**src/rtl/pc_control_unit.sv**
```systemverilog
// Program-counter and control-transfer stage.
// Resolves jumps/branches, drives the jal/setx side-band write, counts taken transfers.
module pc_control_unit #(
  parameter int PC_W  = 12,
  parameter int CNT_W = 16
) (
  input  logic             clock,
  input  logic             reset_n,
  input  logic             stall,
  input  logic             is_j,
  input  logic             is_bne,
  input  logic             is_jal,
  input  logic             is_jr,
  input  logic             is_blt,
  input  logic             is_bex,
  input  logic             is_setx,
  input  logic [26:0]      target,
  input  logic [16:0]      imm,
  input  logic [31:0]      rd_val,
  input  logic [31:0]      rs_val,
  input  logic [31:0]      rstatus_val,
  output logic [PC_W-1:0]  pc,
  output logic [PC_W-1:0]  pc_plus1,
  output logic             redirect,
  output logic             sb_we,
  output logic [4:0]       sb_addr,
  output logic [31:0]      sb_data,
  output logic [CNT_W-1:0] taken_count
);

  logic [31:0]      imm_sx;
  logic [PC_W-1:0]  br_tgt;
  logic [PC_W-1:0]  next_pc;
  logic             bne_tk;
  logic             blt_tk;
  logic             bex_tk;
  logic             cnt_max;

  assign pc_plus1 = pc + PC_W'(1);
  assign imm_sx   = {{15{imm[16]}}, imm};
  assign br_tgt   = PC_W'(imm_sx + 32'(pc_plus1));

  assign bne_tk = is_bne && (rd_val != rs_val);
  assign blt_tk = is_blt && ($signed(rd_val) < $signed(rs_val));
  assign bex_tk = is_bex && (|rstatus_val);

  // Highest-priority taken transfer wins.
  always_comb begin
    next_pc  = pc_plus1;
    redirect = 1'b1;
    priority case (1'b1)
      is_jr:         next_pc = rd_val[PC_W-1:0];
      is_jal, is_j:  next_pc = target[PC_W-1:0];
      bex_tk:        next_pc = target[PC_W-1:0];
      bne_tk:        next_pc = br_tgt;
      blt_tk:        next_pc = br_tgt;
      default:       redirect = 1'b0;
    endcase
  end

  // Address/data are ungated; only the enable honours stall.
  always_comb begin
    sb_we   = 1'b0;
    sb_addr = 5'd0;
    sb_data = 32'd0;
    priority case (1'b1)
      is_jal: begin
        sb_we   = ~stall;
        sb_addr = 5'd31;
        sb_data = 32'(pc_plus1);
      end
      is_setx: begin
        sb_we   = ~stall;
        sb_addr = 5'd30;
        sb_data = {5'd0, target};
      end
      default: ;
    endcase
  end

  assign cnt_max = &taken_count;

  always_ff @(posedge clock) begin
    if (!reset_n) begin
      pc          <= '0;
      taken_count <= '0;
    end else if (!stall) begin
      pc <= next_pc;
      if (redirect && !cnt_max)
        taken_count <= taken_count + CNT_W'(1);
    end
  end

endmodule

```
**config.mk**
```make
export PLATFORM = asap7
export DESIGN_NAME = pc_control_unit
export DESIGN_NICKNAME = d
export VERILOG_FILES = /design/src/rtl/pc_control_unit.sv
export SDC_FILE = /design/constraint.sdc
export NUM_CORES = 1
export LEC_CHECK = 0
export BUFFER_PORTS_ARGS = -buffer_cell BUFx4_ASAP7_75t_R
export CAP_MARGIN = 25
export CORE_MARGIN = 0.5
export CORE_UTILIZATION = 45
export CORNER = TC
export CTS_CLUSTER_SIZE = 24
export DETAILED_ROUTE_END_ITERATION = 8
export PLACE_DENSITY_LB_ADDON = 0.15
export SLEW_MARGIN = 5
export SYNTH_ARGS = -nofsm -noshare
export SYNTH_HDL_FRONTEND = slang
export SYNTH_SLANG_ARGS = --single-unit
export TNS_END_PERCENT = 10
```
**constraint.sdc**
```tcl
# times in ps, capacitances in fF
create_clock -name clock -period 1300 [get_ports clock]
set_clock_uncertainty 10 [all_clocks]
set_input_delay 130 -clock clock [delete_from_list [all_inputs] [get_ports clock]]
set_output_delay 130 -clock clock [all_outputs]
set_load 2 [all_outputs]
```
**asap7_excerpts/config.mk**
```make
# From asap7/config.mk (excerpt)
# A value set with ?= is a default, which the design's own settings replace.
export DONT_USE_CELLS          = *x1p*_ASAP7* *xp*_ASAP7*
export DONT_USE_CELLS          += SDF* ICG*
export IO_PLACER_H             ?= M4
export IO_PLACER_V             ?= M5
export PLACE_DENSITY ?= 0.60
export MIN_ROUTING_LAYER       ?= M2
export MIN_CLK_ROUTING_LAYER   ?= M4
export MAX_ROUTING_LAYER       ?= M7
```
**asap7_excerpts/tech.lef**
```lef
# From asap7/lef/asap7_tech_1x_201209.lef (excerpt)
LAYER M1
  TYPE ROUTING ;
  DIRECTION VERTICAL ;
  PITCH 0.036 ;
  WIDTH 0.018 ;
END M1
LAYER M2
  TYPE ROUTING ;
  DIRECTION HORIZONTAL ;
  WIDTH 0.018 ;
  PITCH 0.045 0.036 ;
END M2
LAYER M3
  TYPE ROUTING ;
  DIRECTION VERTICAL ;
  PITCH 0.036 ;
  WIDTH 0.018 ;
END M3
LAYER M4
  TYPE ROUTING ;
  DIRECTION HORIZONTAL ;
  PITCH 0.048 ;
  WIDTH 0.024 ;
END M4
LAYER M5
  TYPE ROUTING ;
  DIRECTION VERTICAL ;
  PITCH 0.048 ;
  WIDTH 0.024 ;
END M5
LAYER M6
  TYPE ROUTING ;
  DIRECTION HORIZONTAL ;
  PITCH 0.064 ;
  WIDTH 0.032 ;
END M6
LAYER M7
  TYPE ROUTING ;
  DIRECTION VERTICAL ;
  PITCH 0.064 ;
  WIDTH 0.032 ;
  TYPE ROUTING ;
  DIRECTION VERTICAL ;
END M7
# From asap7/lef/asap7sc7p5t_28_R_1x_220121a.lef (excerpt)
SITE asap7sc7p5t
  CLASS CORE ;
  SIZE 0.054 BY 0.270 ;
END asap7sc7p5t
```
**asap7_excerpts/setRC.tcl**
```tcl
# From asap7/setRC.tcl (excerpt)
# kohm/um and fF/um, for estimates until the routed wires are extracted.
set_layer_rc -layer M2 -resistance 4.62311E-02 -capacitance 1.84542E-01
set_layer_rc -layer M3 -resistance 3.63251E-02 -capacitance 1.53955E-01
set_layer_rc -layer M4 -resistance 2.03083E-02 -capacitance 1.89434E-01
set_layer_rc -layer M5 -resistance 1.93005E-02 -capacitance 1.71593E-01
set_layer_rc -layer M6 -resistance 1.18619E-02 -capacitance 1.76146E-01
set_layer_rc -layer M7 -resistance 1.25311E-02 -capacitance 1.47030E-01
set_wire_rc -signal -resistance 3.23151E-02 -capacitance 1.73323E-01
set_wire_rc -clock -resistance 5.13971E-02 -capacitance 1.44549E-01
```
**asap7_excerpts/cells.lib**
```liberty
/* An excerpt, not the whole library; the values are those that the flow read. Cells: for some kinds
   of gate, the type with the most total area after synthesis of run 1. It also covers part of the
   worst setup path after layout of run 1. Delay tables are given for some arcs of that path. Of an
   arc's conditions, only those that set its delay on the path are kept. The other tables are
   samples, cut to their first index points. All files have the units and conditions of the first.
   Other cells, attributes and tables are omitted. */
/* asap7/lib/NLDM/asap7sc7p5t_AO_RVT_TT_nldm_211120.lib.gz */
library (asap7sc7p5t_AO_RVT_TT_nldm_211120) {
  delay_model : table_lookup;
  capacitive_load_unit (1,ff);
  leakage_power_unit : "1pW";
  time_unit : "1ps";
  voltage_unit : "1V";
  nom_temperature : 25;
  nom_voltage : 0.7;
  operating_conditions (PVT_0P7V_25C) {
    process : 1;
    temperature : 25;
    voltage : 0.7;
  }
  lu_table_template (delay_template_7x7_x1) {
    variable_1 : input_net_transition;
    variable_2 : total_output_net_capacitance;
  }
  cell (AO22x1_ASAP7_75t_R) {
    area : 0.13122;
    pin (Y) {
      direction : output;
      function : "(A1 * A2) + (B1 * B2)";
      timing () {
        related_pin : "A2";
        timing_sense : positive_unate;
        timing_type : combinational;
        when : "(A1 * !B1 * B2)";
        cell_fall (delay_template_7x7_x1) {
          index_1 ("5, 10, 20, 40, 80, 160, 320");
          index_2 ("0.72, 1.44, 2.88, 5.76, 11.52, 23.04, 46.08");
          values ( \
            "24.6323, 27.9206, 33.4818, 43.4016, 62.3193, 99.7358, 174.408", \
            "25.9338, 29.2303, 34.7925, 44.7076, 63.6416, 101.052, 175.727", \
            "28.4602, 31.7514, 37.3044, 47.2242, 66.1503, 103.579, 178.246", \
            "33.1199, 36.4404, 42.009, 51.9791, 70.92, 108.338, 183.011", \
            "40.1289, 43.6502, 49.4464, 59.5802, 78.6168, 116.007, 190.679", \
            "49.9659, 53.7622, 59.8426, 70.2551, 89.4454, 127.023, 201.68", \
            "64.1921, 68.4872, 75.052, 85.9262, 105.266, 142.701, 217.482" \
          );
        }
      }
    }
    pin (A1) {
      direction : input;
      capacitance : 0.373286;
    }
    pin (A2) {
      direction : input;
      capacitance : 0.408576;
    }
    pin (B1) {
      direction : input;
      capacitance : 0.396932;
    }
    pin (B2) {
      direction : input;
      capacitance : 0.423442;
    }
  }
}
/* asap7/lib/NLDM/asap7sc7p5t_INVBUF_RVT_TT_nldm_220122.lib.gz */
library (asap7sc7p5t_INVBUF_RVT_TT_nldm_211120) {
  lu_table_template (delay_template_7x7_x1) {
    variable_1 : input_net_transition;
    variable_2 : total_output_net_capacitance;
  }
  cell (BUFx4_ASAP7_75t_R) {
    area : 0.10206;
    pin (Y) {
      direction : output;
      function : "A";
      timing () {
        related_pin : "A";
        timing_sense : positive_unate;
        timing_type : combinational;
        cell_fall (delay_template_7x7_x1) {
          index_1 ("5, 10, 20, 40, 80, 160, 320");
          index_2 ("2.88, 5.76, 11.52, 23.04, 46.08, 92.16, 184.32");
          values ( \
            "26.2343, 29.8807, 35.8191, 46.0612, 65.2762, 102.994, 178.149", \
            "27.8941, 31.5193, 37.4587, 47.7371, 66.9636, 104.715, 179.896", \
            "31.4725, 35.1102, 41.0524, 51.3385, 70.5737, 108.308, 183.491", \
            "38.9116, 42.5448, 48.4766, 58.6905, 77.8623, 115.406, 190.55", \
            "50.9699, 54.8296, 60.9802, 71.3553, 90.5755, 128.231, 203.381", \
            "67.451, 71.7564, 78.3801, 89.2315, 108.58, 146.122, 221.033", \
            "89.6679, 94.5543, 101.947, 113.531, 133.21, 170.792, 245.969" \
          );
        }
      }
    }
    pin (A) {
      direction : input;
      capacitance : 0.538751;
    }
  }
  cell (INVx1_ASAP7_75t_R) {
    area : 0.04374;
    leakage_power () {
      value : 51.1588;
    }
    pin (Y) {
      direction : output;
      function : "!A";
    }
    pin (A) {
      direction : input;
      capacitance : 0.619928;
    }
  }
}
/* asap7/lib/NLDM/asap7sc7p5t_OA_RVT_TT_nldm_211120.lib.gz */
library (asap7sc7p5t_OA_RVT_TT_nldm_211120) {
  cell (OA211x2_ASAP7_75t_R) {
    area : 0.11664;
    leakage_power () {
      value : 158.446;
    }
    pin (Y) {
      direction : output;
      function : "(A1 * B * C) + (A2 * B * C)";
    }
    pin (A1) {
      direction : input;
      capacitance : 0.488092;
    }
    pin (A2) {
      direction : input;
      capacitance : 0.516908;
    }
    pin (B) {
      direction : input;
      capacitance : 0.393812;
    }
    pin (C) {
      direction : input;
      capacitance : 0.404454;
    }
  }
}
/* asap7/lib/NLDM/asap7sc7p5t_SEQ_RVT_TT_nldm_220123.lib */
library (asap7sc7p5t_SEQ_RVT_TT_nldm_220123) {
  power_lut_template (passive_power_template_7x1) {
    variable_1 : input_transition_time;
  }
  cell (DFFHQNx1_ASAP7_75t_R) {
    area : 0.2916;
    leakage_power () {
      value : 229.737;
    }
    pin (QN) {
      direction : output;
      function : "IQN";
    }
    pin (CLK) {
      direction : input;
      capacitance : 0.474736;
      internal_power () {
        when : "(!D * !QN)";
        fall_power (passive_power_template_7x1) {
          index_1 ("5, 10");
          values ( \
            "0.573837, 0.570405" \
          );
        }
      }
    }
    pin (D) {
      direction : input;
      capacitance : 0.558822;
    }
    ff (IQN,IQNN) {
      clocked_on : "CLK";
      next_state : "!D";
    }
  }
}
/* asap7/lib/NLDM/asap7sc7p5t_SIMPLE_RVT_TT_nldm_211120.lib.gz */
library (asap7sc7p5t_SIMPLE_RVT_TT_nldm_211120) {
  lu_table_template (delay_template_7x7_x1) {
    variable_1 : input_net_transition;
    variable_2 : total_output_net_capacitance;
  }
  cell (OR5x1_ASAP7_75t_R) {
    area : 0.11664;
    pin (Y) {
      direction : output;
      function : "(A) + (B) + (C) + (D) + (E)";
      timing () {
        related_pin : "C";
        timing_sense : positive_unate;
        timing_type : combinational;
        cell_fall (delay_template_7x7_x1) {
          index_1 ("5, 10, 20, 40, 80, 160, 320");
          index_2 ("0.72, 1.44, 2.88, 5.76, 11.52, 23.04, 46.08");
          values ( \
            "43.0348, 47.5751, 54.8242, 66.6973, 87.219, 125.387, 200.241", \
            "44.1317, 48.6544, 55.9246, 67.7961, 88.3239, 126.508, 201.35", \
            "46.1618, 50.6988, 57.9767, 69.8347, 90.3825, 128.526, 203.373", \
            "50.0224, 54.5835, 61.8386, 73.7033, 94.2386, 132.428, 207.255", \
            "56.4011, 61.1034, 68.5777, 80.5696, 101.269, 139.418, 214.275", \
            "65.8652, 70.776, 78.4537, 90.8087, 111.851, 150.493, 225.353", \
            "80.3674, 85.7189, 93.9004, 106.673, 128.13, 166.921, 242.318" \
          );
        }
      }
    }
    pin (A) {
      direction : input;
      capacitance : 0.516661;
    }
    pin (B) {
      direction : input;
      capacitance : 0.469667;
    }
    pin (C) {
      direction : input;
      capacitance : 0.468006;
    }
    pin (D) {
      direction : input;
      capacitance : 0.468636;
    }
    pin (E) {
      direction : input;
      capacitance : 0.505944;
    }
  }
  cell (XNOR2x2_ASAP7_75t_R) {
    area : 0.16038;
    leakage_power () {
      value : 236.537;
    }
    pin (Y) {
      direction : output;
      function : "(A * B) + (!A * !B)";
    }
    pin (A) {
      direction : input;
      capacitance : 0.972655;
    }
    pin (B) {
      direction : input;
      capacitance : 0.940348;
    }
  }
}
```
== After elaboration in Yosys (flattened, before gate mapping) ==
Index checks and enable logic that the tools add are counted.

* Register bits after elaboration: 28
* Latch bits: 0
* RAM bits: 0
* Memory bits (read-only): 0
* Input bits: 150
* Output and inout bits: 79
* Logic and storage cells: 33
* Memories: 0

* $add $sub $neg: 3
* Multiply operators: 0
* Div/mod/pow operators: 0
* Magnitude comparators: 1
* Equal/unequal tests: 1
* Shift operators: 0
* Mux-type cells: 16
* Bitwise gates (word level): 1
* Reductions and logical operators: 9

{| class="wikitable"
|+ Operators with widths
! cell !! count
|-
| $mux 12 || 5
|-
| $mux 27 || 2
|-
| $lt 32x32->1 || 1
|-
| $ne 32x32->1 || 1
|-
| $reduce_or 32->1 || 1
|-
| $add 16x1->16 const B || 1
|-
| $reduce_and 16->1 || 1
|-
| $add 12x1->12 const B || 1
|-
| $add 12x12->12 || 1
|-
| $mux 5 || 2
|-
| $mux 1 || 7
|-
| $logic_and 1x1->1 || 4
|-
| $reduce_and 2->1 || 1
|-
| $reduce_or 2->1 || 1
|-
| $logic_not 1->1 || 1
|-
| $not 1->1 || 1
|}

== Depth between registers and ports, before layout ==
Gate-level depths: netlist of run 1.

* Word-level depth: 9
* Depth in mapped cells: 15
* Depth with buffers taken out: 14

== Least setup slack after synthesis of run 1 ==
OpenSTA, ideal clock, no wires.

* Path type: input -> register
* From: input port imm[0]
* To: register pc[11]
* Arrival: 497.4 ps
* Setup slack: 772.5 ps
* Stages on the path: 12
* Path through: AND2x2 -> FAx1 -> FAx1 -> AND2x2 -> OA221x2 -> OR3x1 -> AO33x2 -> AO32x1 -> XOR2x2 -> AND3x1 -> OA31x2 -> OA211x2

* Word-level cells in the longest chain between the ends: 6

{| class="wikitable"
|+ Ends and longest elaborated chain
! item !! line !! RTL
|-
| from (decl) || 18 || <nowiki>input logic [16:0] imm,</nowiki>
|-
| $add 12x12->12 (*) || 41 || <nowiki>assign br_tgt = PC_W'(imm_sx + 32'(pc_plus1));</nowiki>
|-
| $mux 12 || 51 || <nowiki>priority case (1'b1)</nowiki>
|-
| $mux 12 (*) (4 in a row) || 51 ||
|-
| to (signal assigned) || 88 || <nowiki>pc <= next_pc;</nowiki>
|-
| to (decl) || 22 || <nowiki>output logic [PC_W-1:0] pc,</nowiki>
|}

Every way passes the cells marked *; elsewhere a longest branch is shown, timed or not.
A chain may end at the register's enable or synchronous reset.

== Worst setup path in the final report of run 1 ==
* From: register pc[0]
* To: output port sb_data[11]

* Word-level cells in the longest chain between the ends: 2

{| class="wikitable"
|+ Ends and longest elaborated chain
! item !! line !! RTL
|-
| $add 12x1->12 || 39 || <nowiki>assign pc_plus1 = pc + PC_W'(1);</nowiki>
|-
| $mux 27 || 66 || <nowiki>priority case (1'b1)</nowiki>
|-
| to (decl) || 27 || <nowiki>output logic [31:0] sb_data,</nowiki>
|}

No other way between the ends.

== The excerpt's cells in the synthesized netlist of run 1 ==
{| class="wikitable"
|+ Cells by type
! cell !! count !! total area (µm²)
|-
| DFFHQNx1 || 28 || 8.165
|-
| XNOR2x2 || 45 || 7.217
|-
| INVx1 || 77 || 3.368
|-
| OA211x2 || 26 || 3.033
|-
| AO22x1 || 14 || 1.837
|-
| OR5x1 || 7 || 0.816
|-
| other types (33) || 315 || 33.694
|-
| total || 512 || 58.130
|}

== Slew, load and delay along the final worst setup path of run 1 ==
With extracted wires. A load is pins plus wire; the timer also models wire resistance, so a delay can differ from the table's value at that load.

* Path type: register -> output
* Launch clock arrival: 54.5 ps

{| class="wikitable"
|+ Arcs
! cell !! arc !! edge in and out !! input wire delay (ps) !! slew at the input (ps) !! load capacitance (fF) !! cell delay (ps) !! arrival at the output (ps)
|-
| DFFHQNx1 || CLK -> QN || rise -> fall || 0.0 || 29.2 || 9.56 || 91.9 || 146.3
|-
| OR5x1 || C -> Y || fall -> fall || 1.7 || 82.1 || 7.31 || 85.5 || 233.6
|-
| OR4x1 || C -> Y || fall -> fall || 1.9 || 65.1 || 6.00 || 69.0 || 304.5
|-
| OR3x1 || C -> Y || fall -> fall || 0.6 || 52.0 || 1.07 || 38.2 || 343.2
|-
| XNOR2x2 || B -> Y || fall -> rise || 0.1 || 15.0 || 2.68 || 34.0 || 377.3
|-
| INVx1 || A -> Y || rise -> fall || 0.2 || 18.2 || 1.34 || 12.3 || 389.8
|-
| AO22x1 || A2 -> Y || fall -> fall || 0.1 || 13.6 || 0.77 || 27.1 || 417.0
|-
| BUFx4 || A -> Y || fall -> fall || 0.1 || 11.8 || 2.30 || 27.8 || 444.9
|}

* Arrival: 445.1 ps
* Data required time: 1160.0 ps
* Setup slack: 714.9 ps

==> impl_metrics.prom, run 1 <==
# TYPE chip_impl_metric gauge
chip_impl_metric{name="num-fill-cells",unit=""} 701
chip_impl_metric{name="design.core.area",unit="um2"} 125
chip_impl_info{name="crit-reg2reg-launch",value="taken_count[1]$_SDFFE_PN0P_"} 1
chip_impl_metric{name="synth_async_sr_flop_share",unit="%"} 0
chip_impl_metric{name="critPathRequiredTime",unit="ps"} 1160
chip_impl_metric{name="floorplan.die_area",unit="um2"} 153
chip_impl_metric{name="area_growth_syn_to_fin",unit="%"} 38.0
chip_impl_metric{name="cts_setup_buffers",unit=""} 0
chip_impl_metric{name="drc",unit=""} 0
chip_impl_info{name="cp-end-kind",value="output port"} 1
chip_impl_info{name="worst_reg2reg_path_endpoint",value="taken_count[0]$_SDFFE_PN0P_"} 1
chip_impl_metric{name="initial_utilization",unit="%"} 46.5
chip_impl_metric{name="hold-path-cell-count",unit=""} 1
chip_impl_metric{name="timing.critical_path.arrival",unit="ps"} 445
chip_impl_info{name="worst_hold_path_type",value="reg -> reg"} 1
chip_impl_metric{name="dr.first_iter.drc_count",unit=""} 115
chip_impl_metric{name="placement.setup.worst_slack",unit="ps"} 672
chip_impl_metric{name="cts.reportedPaths.clkPinSlew",unit="ps"} 29
chip_impl_metric{name="fin_crit",unit="ps"} 585
chip_impl_metric{name="wire_length_of_the_first_global_routing_pass",unit="mm"} 2.33
chip_impl_info{name="criticalPathCategory",value="reg -> out"} 1
chip_impl_metric{name="final_layout_size_suffix_gt1_share",unit="%"} 57.4
chip_impl_metric{name="syn-cell-area",unit="um2"} 58.1
chip_impl_metric{name="totalPowerFinal",unit="mW"} 0.100
chip_impl_metric{name="layout.nets",unit=""} 854
chip_impl_metric{name="number_of_global_route_vias_before_repair",unit=""} 5324
chip_impl_metric{name="global_route.overflow_total",unit=""} 0
chip_impl_metric{name="postPlaceCellArea",unit="um2"} 79.8
chip_impl_metric{name="cts_inserted_buffers",unit=""} 3
chip_impl_metric{name="totalNegativeSetupSlack",unit="ps"} 0
chip_impl_info{name="synth.area.top_cells",value="DFFHQNx1, XNOR2x2, INVx1"} 1
chip_impl_metric{name="clk_latency",unit="ps"} 55
chip_impl_metric{name="io_buffers",unit=""} 218
chip_impl_metric{name="finalWorstSetupSlack",unit="ps"} 715
chip_impl_info{name="grt_setup_unrepaired",value="false"} 1
chip_impl_metric{name="finalInstanceArea",unit="um2"} 80.2
chip_impl_metric{name="maxSlewViolCount",unit=""} 0
chip_impl_metric{name="grt_max_degree",unit=""} 29
chip_impl_info{name="hold_sp",value="taken_count[15]$_SDFFE_PN0P_"} 1
chip_impl_metric{name="fp.dieW",unit="um"} 12.4
chip_impl_info{name="outcome",value="complete, no violations"} 1
chip_impl_metric{name="die_height",unit="um"} 12.4
chip_impl_metric{name="clock_sinks",unit=""} 28
chip_impl_metric{name="power.ir.vdd_worst",unit="V"} 0.000912
chip_impl_metric{name="worst_hold_slack",unit="ps"} 46.8
chip_impl_metric{name="wire_per_inst",unit="um"} 1.87
chip_impl_metric{name="max_slew.worst_pin.slew",unit="ps"} 231
chip_impl_metric{name="rows",unit=""} 41
chip_impl_metric{name="maxCapViolCount",unit=""} 0
chip_impl_metric{name="slew_headroom",unit="%"} 27.9
chip_impl_metric{name="insertedDiodeCount",unit=""} 0
chip_impl_metric{name="post_synth.cell_area_avg",unit="um2"} 0.114
chip_impl_info{name="worstSetupStartpointType",value="flop"} 1
chip_impl_metric{name="totalWireLength",unit="mm"} 1.46
chip_impl_metric{name="final_report_setup_violation_count",unit=""} 0
chip_impl_metric{name="hold_violations",unit=""} 0
chip_impl_metric{name="total_leakage_power",unit="nW"} 74.1
chip_impl_metric{name="cp_max_fo",unit=""} 10
chip_impl_metric{name="clock.fmax",unit="MHz"} 1710
chip_impl_metric{name="floorplan.io_pins",unit=""} 229
chip_impl_metric{name="post_synth_num_cell_types",unit=""} 39
chip_impl_metric{name="multiInputGateArea",unit="um2"} 43.4
chip_impl_metric{name="cts_repair_resize_count",unit=""} 0
chip_impl_metric{name="ys_ff_latch",unit=""} 28
chip_impl_metric{name="num_vias",unit=""} 5473
chip_impl_metric{name="cts_max_level",unit=""} 1
chip_impl_metric{name="post-route-period-util",unit="%"} 45.0
chip_impl_metric{name="finalWeightedCongestion",unit=""} 0.567
chip_impl_metric{name="pwr_density_cell",unit="nW/um2"} 1250
chip_impl_metric{name="drt-vias-per-instance",unit=""} 7.00
chip_impl_metric{name="ff2ff_setup_slack",unit="ps"} 728
chip_impl_metric{name="dp.cells",unit=""} 778
chip_impl_info{name="min_delay_worst_endpoint",value="taken_count[14]$_SDFFE_PN0P_"} 1
chip_impl_metric{name="synth-warning-count",unit=""} 1
chip_impl_metric{name="max-clock-path-buffers",unit=""} 2
chip_impl_metric{name="ant_nets",unit=""} 0
chip_impl_metric{name="synth.top_cell.area_share",unit="%"} 14.0
chip_impl_metric{name="ff_latch_area",unit="um2"} 8.16
chip_impl_info{name="postSynth.topFlopCell",value="DFFHQNx1"} 1
chip_impl_metric{name="number_of_cells_produced_by_synthesis",unit=""} 512
chip_impl_info{name="cts_tree",value="done"} 1
chip_impl_metric{name="cts_hold_buffers",unit=""} 0
chip_impl_metric{name="post-dp-hpwl",unit="mm"} 1.25
chip_impl_info{name="post-synth-top-area-cell",value="DFFHQNx1"} 1
chip_impl_metric{name="seq_area_frac_synth",unit="%"} 14.0
chip_impl_metric{name="first_pass_iters",unit=""} 4
chip_impl_info{name="cts_root_buffer",value="BUFx4"} 1
chip_impl_metric{name="utilization_of_the_core_after_routing",unit="%"} 64.2
chip_impl_metric{name="global_route.usage.total",unit="%"} 11.5
chip_impl_metric{name="finish.cell_count_without_fillers",unit=""} 782
chip_impl_metric{name="reg2regPathDepth",unit=""} 10
flip-flops by register name, summed over array words and instances, names as in the netlist:
register,flops
pc,12
taken_count,16
logic make-up after synthesis:
family                   share of synthesized area (%)
flip-flops                                        14.0
AO/OA/AOI/OAI                                     32.2
other                                           0.0752
buffers and inverters                             11.2
adder cells (fa/ha/maj)                           3.76
AND/OR/NAND/NOR                                   23.5
XOR/XNOR                                          15.2
Yosys cell counts (15+ instances only):
cell type / n
INVx1: 77
XNOR2x2: 45
BUFx2: 30
AND2x2: 29
DFFHQNx1: 28
AND3x1: 26
OA211x2: 26
OA21x2: 26
NAND2x1: 21
OAI21x1: 21
OR2x2: 19
AO21x1: 18
OR3x1: 15
placed cells by master (no fill, tap or decap), types with 7 or more instances in the layout:
cell type and count:
BUFx4 221, INVx1 77, XNOR2x2 45, AND2x2 29, DFFHQNx1 28, AND3x1 26
OA211x2 26, OA21x2 26, OAI21x1 21, NAND2x1 21, OR2x2 19, AO21x1 18
OR3x1 15, AO22x1 14, MAJx2 12, AND4x1 11, XOR2x2 9, AOI21x1 9
OR4x1 8, NOR2x1 8, OR5x1 7, AO221x1 7
routing by layer:
metal	vias up	GRT usage (%)	share of wire (%)	routed length, um
M3	404	22.8	47	693
M4	125	4.11	10	151
M5	0	3.67	6.3	92
M7	-	0	0	0
M6	0	0	0	0
M2	2792	25.4	36	523
M1	2152	-	-	-
how the worst max path moves through the flow:
stage          cells past startpoint  slack, ps                           end                from
2_1_floorplan                     12        772           pc[11]$_SDFFE_PN0N_              imm[0]
3_3_place_gp                       9        676  taken_count[12]$_SDFFE_PN0P_      rstatus_val[5]
3_5_place_dp                       9        672  taken_count[12]$_SDFFE_PN0P_      rstatus_val[5]
4_1_cts                            7        717                   sb_data[11]  pc[0]$_SDFFE_PN0N_
5_1_grt                            7        705                   sb_data[11]  pc[0]$_SDFFE_PN0N_
6_report                           7        715                   sb_data[11]  pc[0]$_SDFFE_PN0N_
critical path, cell delays in order (launching register included):
cell,delay [ps]
DFFHQNx1,92
OR5x1,86
OR4x1,69
OR3x1,38
XNOR2x2,34
INVx1,12
AO22x1,27
BUFx4,28
cell type report:
class,count,share of cell area [%]
timing repair buffer,218,27.7
clock buffer,4,0.527
multi-input combinational,368,54.1
inverter,77,4.20
tie,5,0.273
sequential,28,10.2
tap,82,2.98
where the power goes:
| part | internal (mW) | switching (mW) | leakage [nW] |
|---|---|---|---|
| clock | 0.00563 | 0.00773 | 0.495 |
| sequential | 0.0265 | 0.00186 | 6.23 |
| combinational | 0.0348 | 0.0235 | 67.3 |
| total | 0.0670 | 0.0331 | 74.1 |
(Power assumes the default switching activity.)
==> run 2: changes to the inputs <==
Settings changed: CORE_UTILIZATION 45 to 44.
Clock period 1300 ps to 470 ps, I/O delays scaled along.
==> run 2 against run 1 <==
Against the previous run:
- via count increased by 2.5%
- combinational power rose to 3.0 times the previous value
- routed wire length increased by 6.1%
- global-route usage is 0.59 points higher
- critical path type is now reg -> reg
- the flow now finishes with violations (setup timing)
- largest cell class unchanged
- count of clock-buffer cells in the layout is 1 lower
- non-clock buffer count grew 46
- hold slack got worse by 28 ps
- critical endpoint is now pc[11]$_SDFFE_PN0N_
- first-iteration DRC count shrank 22%
- die area grew 2.1%
==> impl_metrics.prom, run 2 (same netlist as run 1, synthesis figures left out) <==
# TYPE chip_impl_metric gauge
chip_impl_metric{name="final_layout_size_suffix_gt1_share",unit="%"} 60.6
chip_impl_info{name="worst_reg2reg_path_endpoint",value="pc[11]$_SDFFE_PN0N_"} 1
chip_impl_metric{name="cp_slowest_stage_delay",unit="ps"} 71
chip_impl_metric{name="number_of_flip_flops_under_the_largest_register_name",unit=""} 16
chip_impl_metric{name="finalWorstSetupSlack",unit="ps"} -13.3
chip_impl_metric{name="maxCapViolCount",unit=""} 0
chip_impl_info{name="crit-reg2reg-launch",value="pc[0]$_SDFFE_PN0N_"} 1
chip_impl_metric{name="post-route-period-util",unit="%"} 103
chip_impl_metric{name="clock_sinks",unit=""} 28
chip_impl_metric{name="cts_max_level",unit=""} 1
chip_impl_metric{name="cts.reportedPaths.clkPinSlew",unit="ps"} 29
chip_impl_info{name="cp-end-kind",value="flop"} 1
chip_impl_metric{name="final_report_setup_violation_count",unit=""} 4
chip_impl_metric{name="io_buffers",unit=""} 218
chip_impl_info{name="mostFrequentLayoutCell",value="BUFx4"} 1
chip_impl_metric{name="die_height",unit="um"} 12.5
chip_impl_metric{name="max-clock-path-buffers",unit=""} 2
chip_impl_metric{name="clock.fmax",unit="MHz"} 2070
chip_impl_metric{name="number_of_global_route_vias_before_repair",unit=""} 5575
chip_impl_info{name="hold_sp",value="rd_val[3]"} 1
chip_impl_metric{name="critPathRequiredTime",unit="ps"} 505
chip_impl_metric{name="fp.dieW",unit="um"} 12.5
chip_impl_metric{name="floorplan.io_pins",unit=""} 229
chip_impl_metric{name="clk_latency",unit="ps"} 56
chip_impl_metric{name="wire_length_of_the_first_global_routing_pass",unit="mm"} 2.42
chip_impl_metric{name="rows",unit=""} 42
chip_impl_metric{name="dp.cells",unit=""} 823
chip_impl_metric{name="total_leakage_power",unit="nW"} 80.9
chip_impl_metric{name="max_slew.worst_pin.slew",unit="ps"} 121
chip_impl_metric{name="timing.critical_path.arrival",unit="ps"} 518
chip_impl_metric{name="global_route.overflow_total",unit=""} 0
chip_impl_info{name="cp_slowest_cell",value="DFFHQNx1"} 1
chip_impl_metric{name="global_route.usage.total",unit="%"} 12.1
chip_impl_metric{name="num_vias",unit=""} 5611
chip_impl_metric{name="drc",unit=""} 0
chip_impl_info{name="min_delay_worst_endpoint",value="pc[3]$_SDFFE_PN0N_"} 1
chip_impl_metric{name="area_growth_syn_to_fin",unit="%"} 45.3
chip_impl_metric{name="ant_nets",unit=""} 0
chip_impl_metric{name="totalPowerFinal",unit="mW"} 0.287
chip_impl_metric{name="finish.cell_count_without_fillers",unit=""} 830
chip_impl_metric{name="ff2ff_setup_slack",unit="ps"} -13
chip_impl_metric{name="floorplan.die_area",unit="um2"} 156
chip_impl_info{name="outcome",value="finished, violations left"} 1
chip_impl_info{name="worstSetupStartpointType",value="flop"} 1
chip_impl_info{name="cts_tree",value="done"} 1
chip_impl_metric{name="wire_per_inst",unit="um"} 1.87
chip_impl_metric{name="placement.setup.worst_slack",unit="ps"} -25.4
chip_impl_info{name="crit_chain",value="XOR2x2, FAx1, FAx1, AND2x2, OA221x2, OR3x1, AO33x2, AO32x1, XOR2x2, AND3x1, OA31x2, OA211x2"} 1
chip_impl_metric{name="initial_utilization",unit="%"} 44.8
chip_impl_metric{name="dr.first_iter.drc_count",unit=""} 90
chip_impl_info{name="criticalPathCategory",value="reg -> reg"} 1
chip_impl_metric{name="finalWeightedCongestion",unit=""} 0.572
chip_impl_info{name="cts_root_buffer",value="BUFx4"} 1
chip_impl_metric{name="design.core.area",unit="um2"} 130
chip_impl_metric{name="insertedDiodeCount",unit=""} 0
chip_impl_metric{name="hold_violations",unit=""} 0
chip_impl_metric{name="utilization_of_the_core_after_routing",unit="%"} 65.1
chip_impl_info{name="grt_setup_unrepaired",value="true"} 1
chip_impl_metric{name="drt-vias-per-instance",unit=""} 6.76
chip_impl_metric{name="slew_headroom",unit="%"} 62.3
chip_impl_metric{name="pwr_density_cell",unit="nW/um2"} 3400
chip_impl_info{name="mostFrequentLayoutCells",value="BUFx4, INVx1, XNOR2x2, BUFx3, AND2x2"} 1
chip_impl_metric{name="cts_inserted_buffers",unit=""} 3
chip_impl_metric{name="layout.nets",unit=""} 900
chip_impl_metric{name="cp_max_fo",unit=""} 5
chip_impl_metric{name="totalNegativeSetupSlack",unit="ps"} -25.6
chip_impl_metric{name="post-dp-hpwl",unit="mm"} 1.35
chip_impl_info{name="worst_hold_path_type",value="in -> reg"} 1
chip_impl_metric{name="hold-path-cell-count",unit=""} 3
chip_impl_metric{name="grt_max_degree",unit=""} 28
chip_impl_metric{name="first_pass_iters",unit=""} 4
chip_impl_info{name="violations",value="setup timing"} 1
chip_impl_metric{name="reg2regPathDepth",unit=""} 12
chip_impl_metric{name="totalWireLength",unit="mm"} 1.55
chip_impl_info{name="layout_top_registers",value="taken_count x16, pc x12"} 1
chip_impl_metric{name="fin_crit",unit="ps"} 483
chip_impl_metric{name="maxSlewViolCount",unit=""} 0
chip_impl_info{name="max_flop_register",value="taken_count"} 1
chip_impl_metric{name="power.ir.vdd_worst",unit="V"} 0.00111
run 2: changes by cell type in the layout (fill, tap and decap cells not counted):
cell,delta
AO22x2,+1
OR4x2,+1
AO221x2,+1
INVx1,-1
INVx2,+1
BUFx4f,+1
BUFx3,+43
AO221x1,-1
OR4x1,-1
BUFx6f,+1
AO22x1,-1
INVx3,+1
run 2: cell type report:
class / count / area [um2]
fillers: 739 / 45.4
multi-input cells: 368 / 43.5
repair buffers: 264 / 26.4
flip-flops and latches: 28 / 8.16
inverters: 77 / 3.38
well taps: 84 / 2.45
clock buffers: 3 / 0.306
tie cells: 5 / 0.219
clock inverters: 1 / 0.0729
run 2: worst max path at each step:
stage | startpoint | to
floorplan | pc[0]$_SDFFE_PN0N_ | pc[11]$_SDFFE_PN0N_
global placement | pc[0]$_SDFFE_PN0N_ | pc[11]$_SDFFE_PN0N_
detailed placement | pc[0]$_SDFFE_PN0N_ | pc[11]$_SDFFE_PN0N_
CTS | pc[0]$_SDFFE_PN0N_ | pc[11]$_SDFFE_PN0N_
global route | pc[0]$_SDFFE_PN0N_ | pc[11]$_SDFFE_PN0N_
finish | pc[0]$_SDFFE_PN0N_ | pc[11]$_SDFFE_PN0N_
run 2: timing repair:
item	4_1_cts	5_1_grt
endpoints found under the setup margin	7	18
hold buffers	0	0
setup buffers	3	0
pin swaps	8	4
gates resized for setup	2	4
run 2: power breakdown:
group / internal, mW / switching (mW)
Sequential: 0.0733 / 0.00254
Clock: 0.0126 / 0.0215
Combinational: 0.106 / 0.0711
run 2: per-stage QoR:
stage | cell area (um2) | hold slack [ps]
floorplan | 58.3 | 46.3
finish | 84.5 | 18.3
global placement | 83.6 | 47.2
global route | 84.5 | 17.3
CTS | 84.4 | 17.8
detailed placement | 83.6 | 48.4
run 2: per-layer routing:
metal  track usage, %  vias to the layer above  routed length, um
M7                  0                        -                  0
M6                  0                        0                  0
M5               3.31                        0                 86
M4               4.25                      122                155
M3               25.9                      406                758
M2               24.7                     2838                549
M1                  -                     2245                  -
run 2: worst max-delay path: cells and delay by family (launching register included):
family	cells	cell delay, ps
compound gates	5	164
fa+ha+maj	2	64
xor+xnor	2	76
flops	1	71
simple gates	3	87
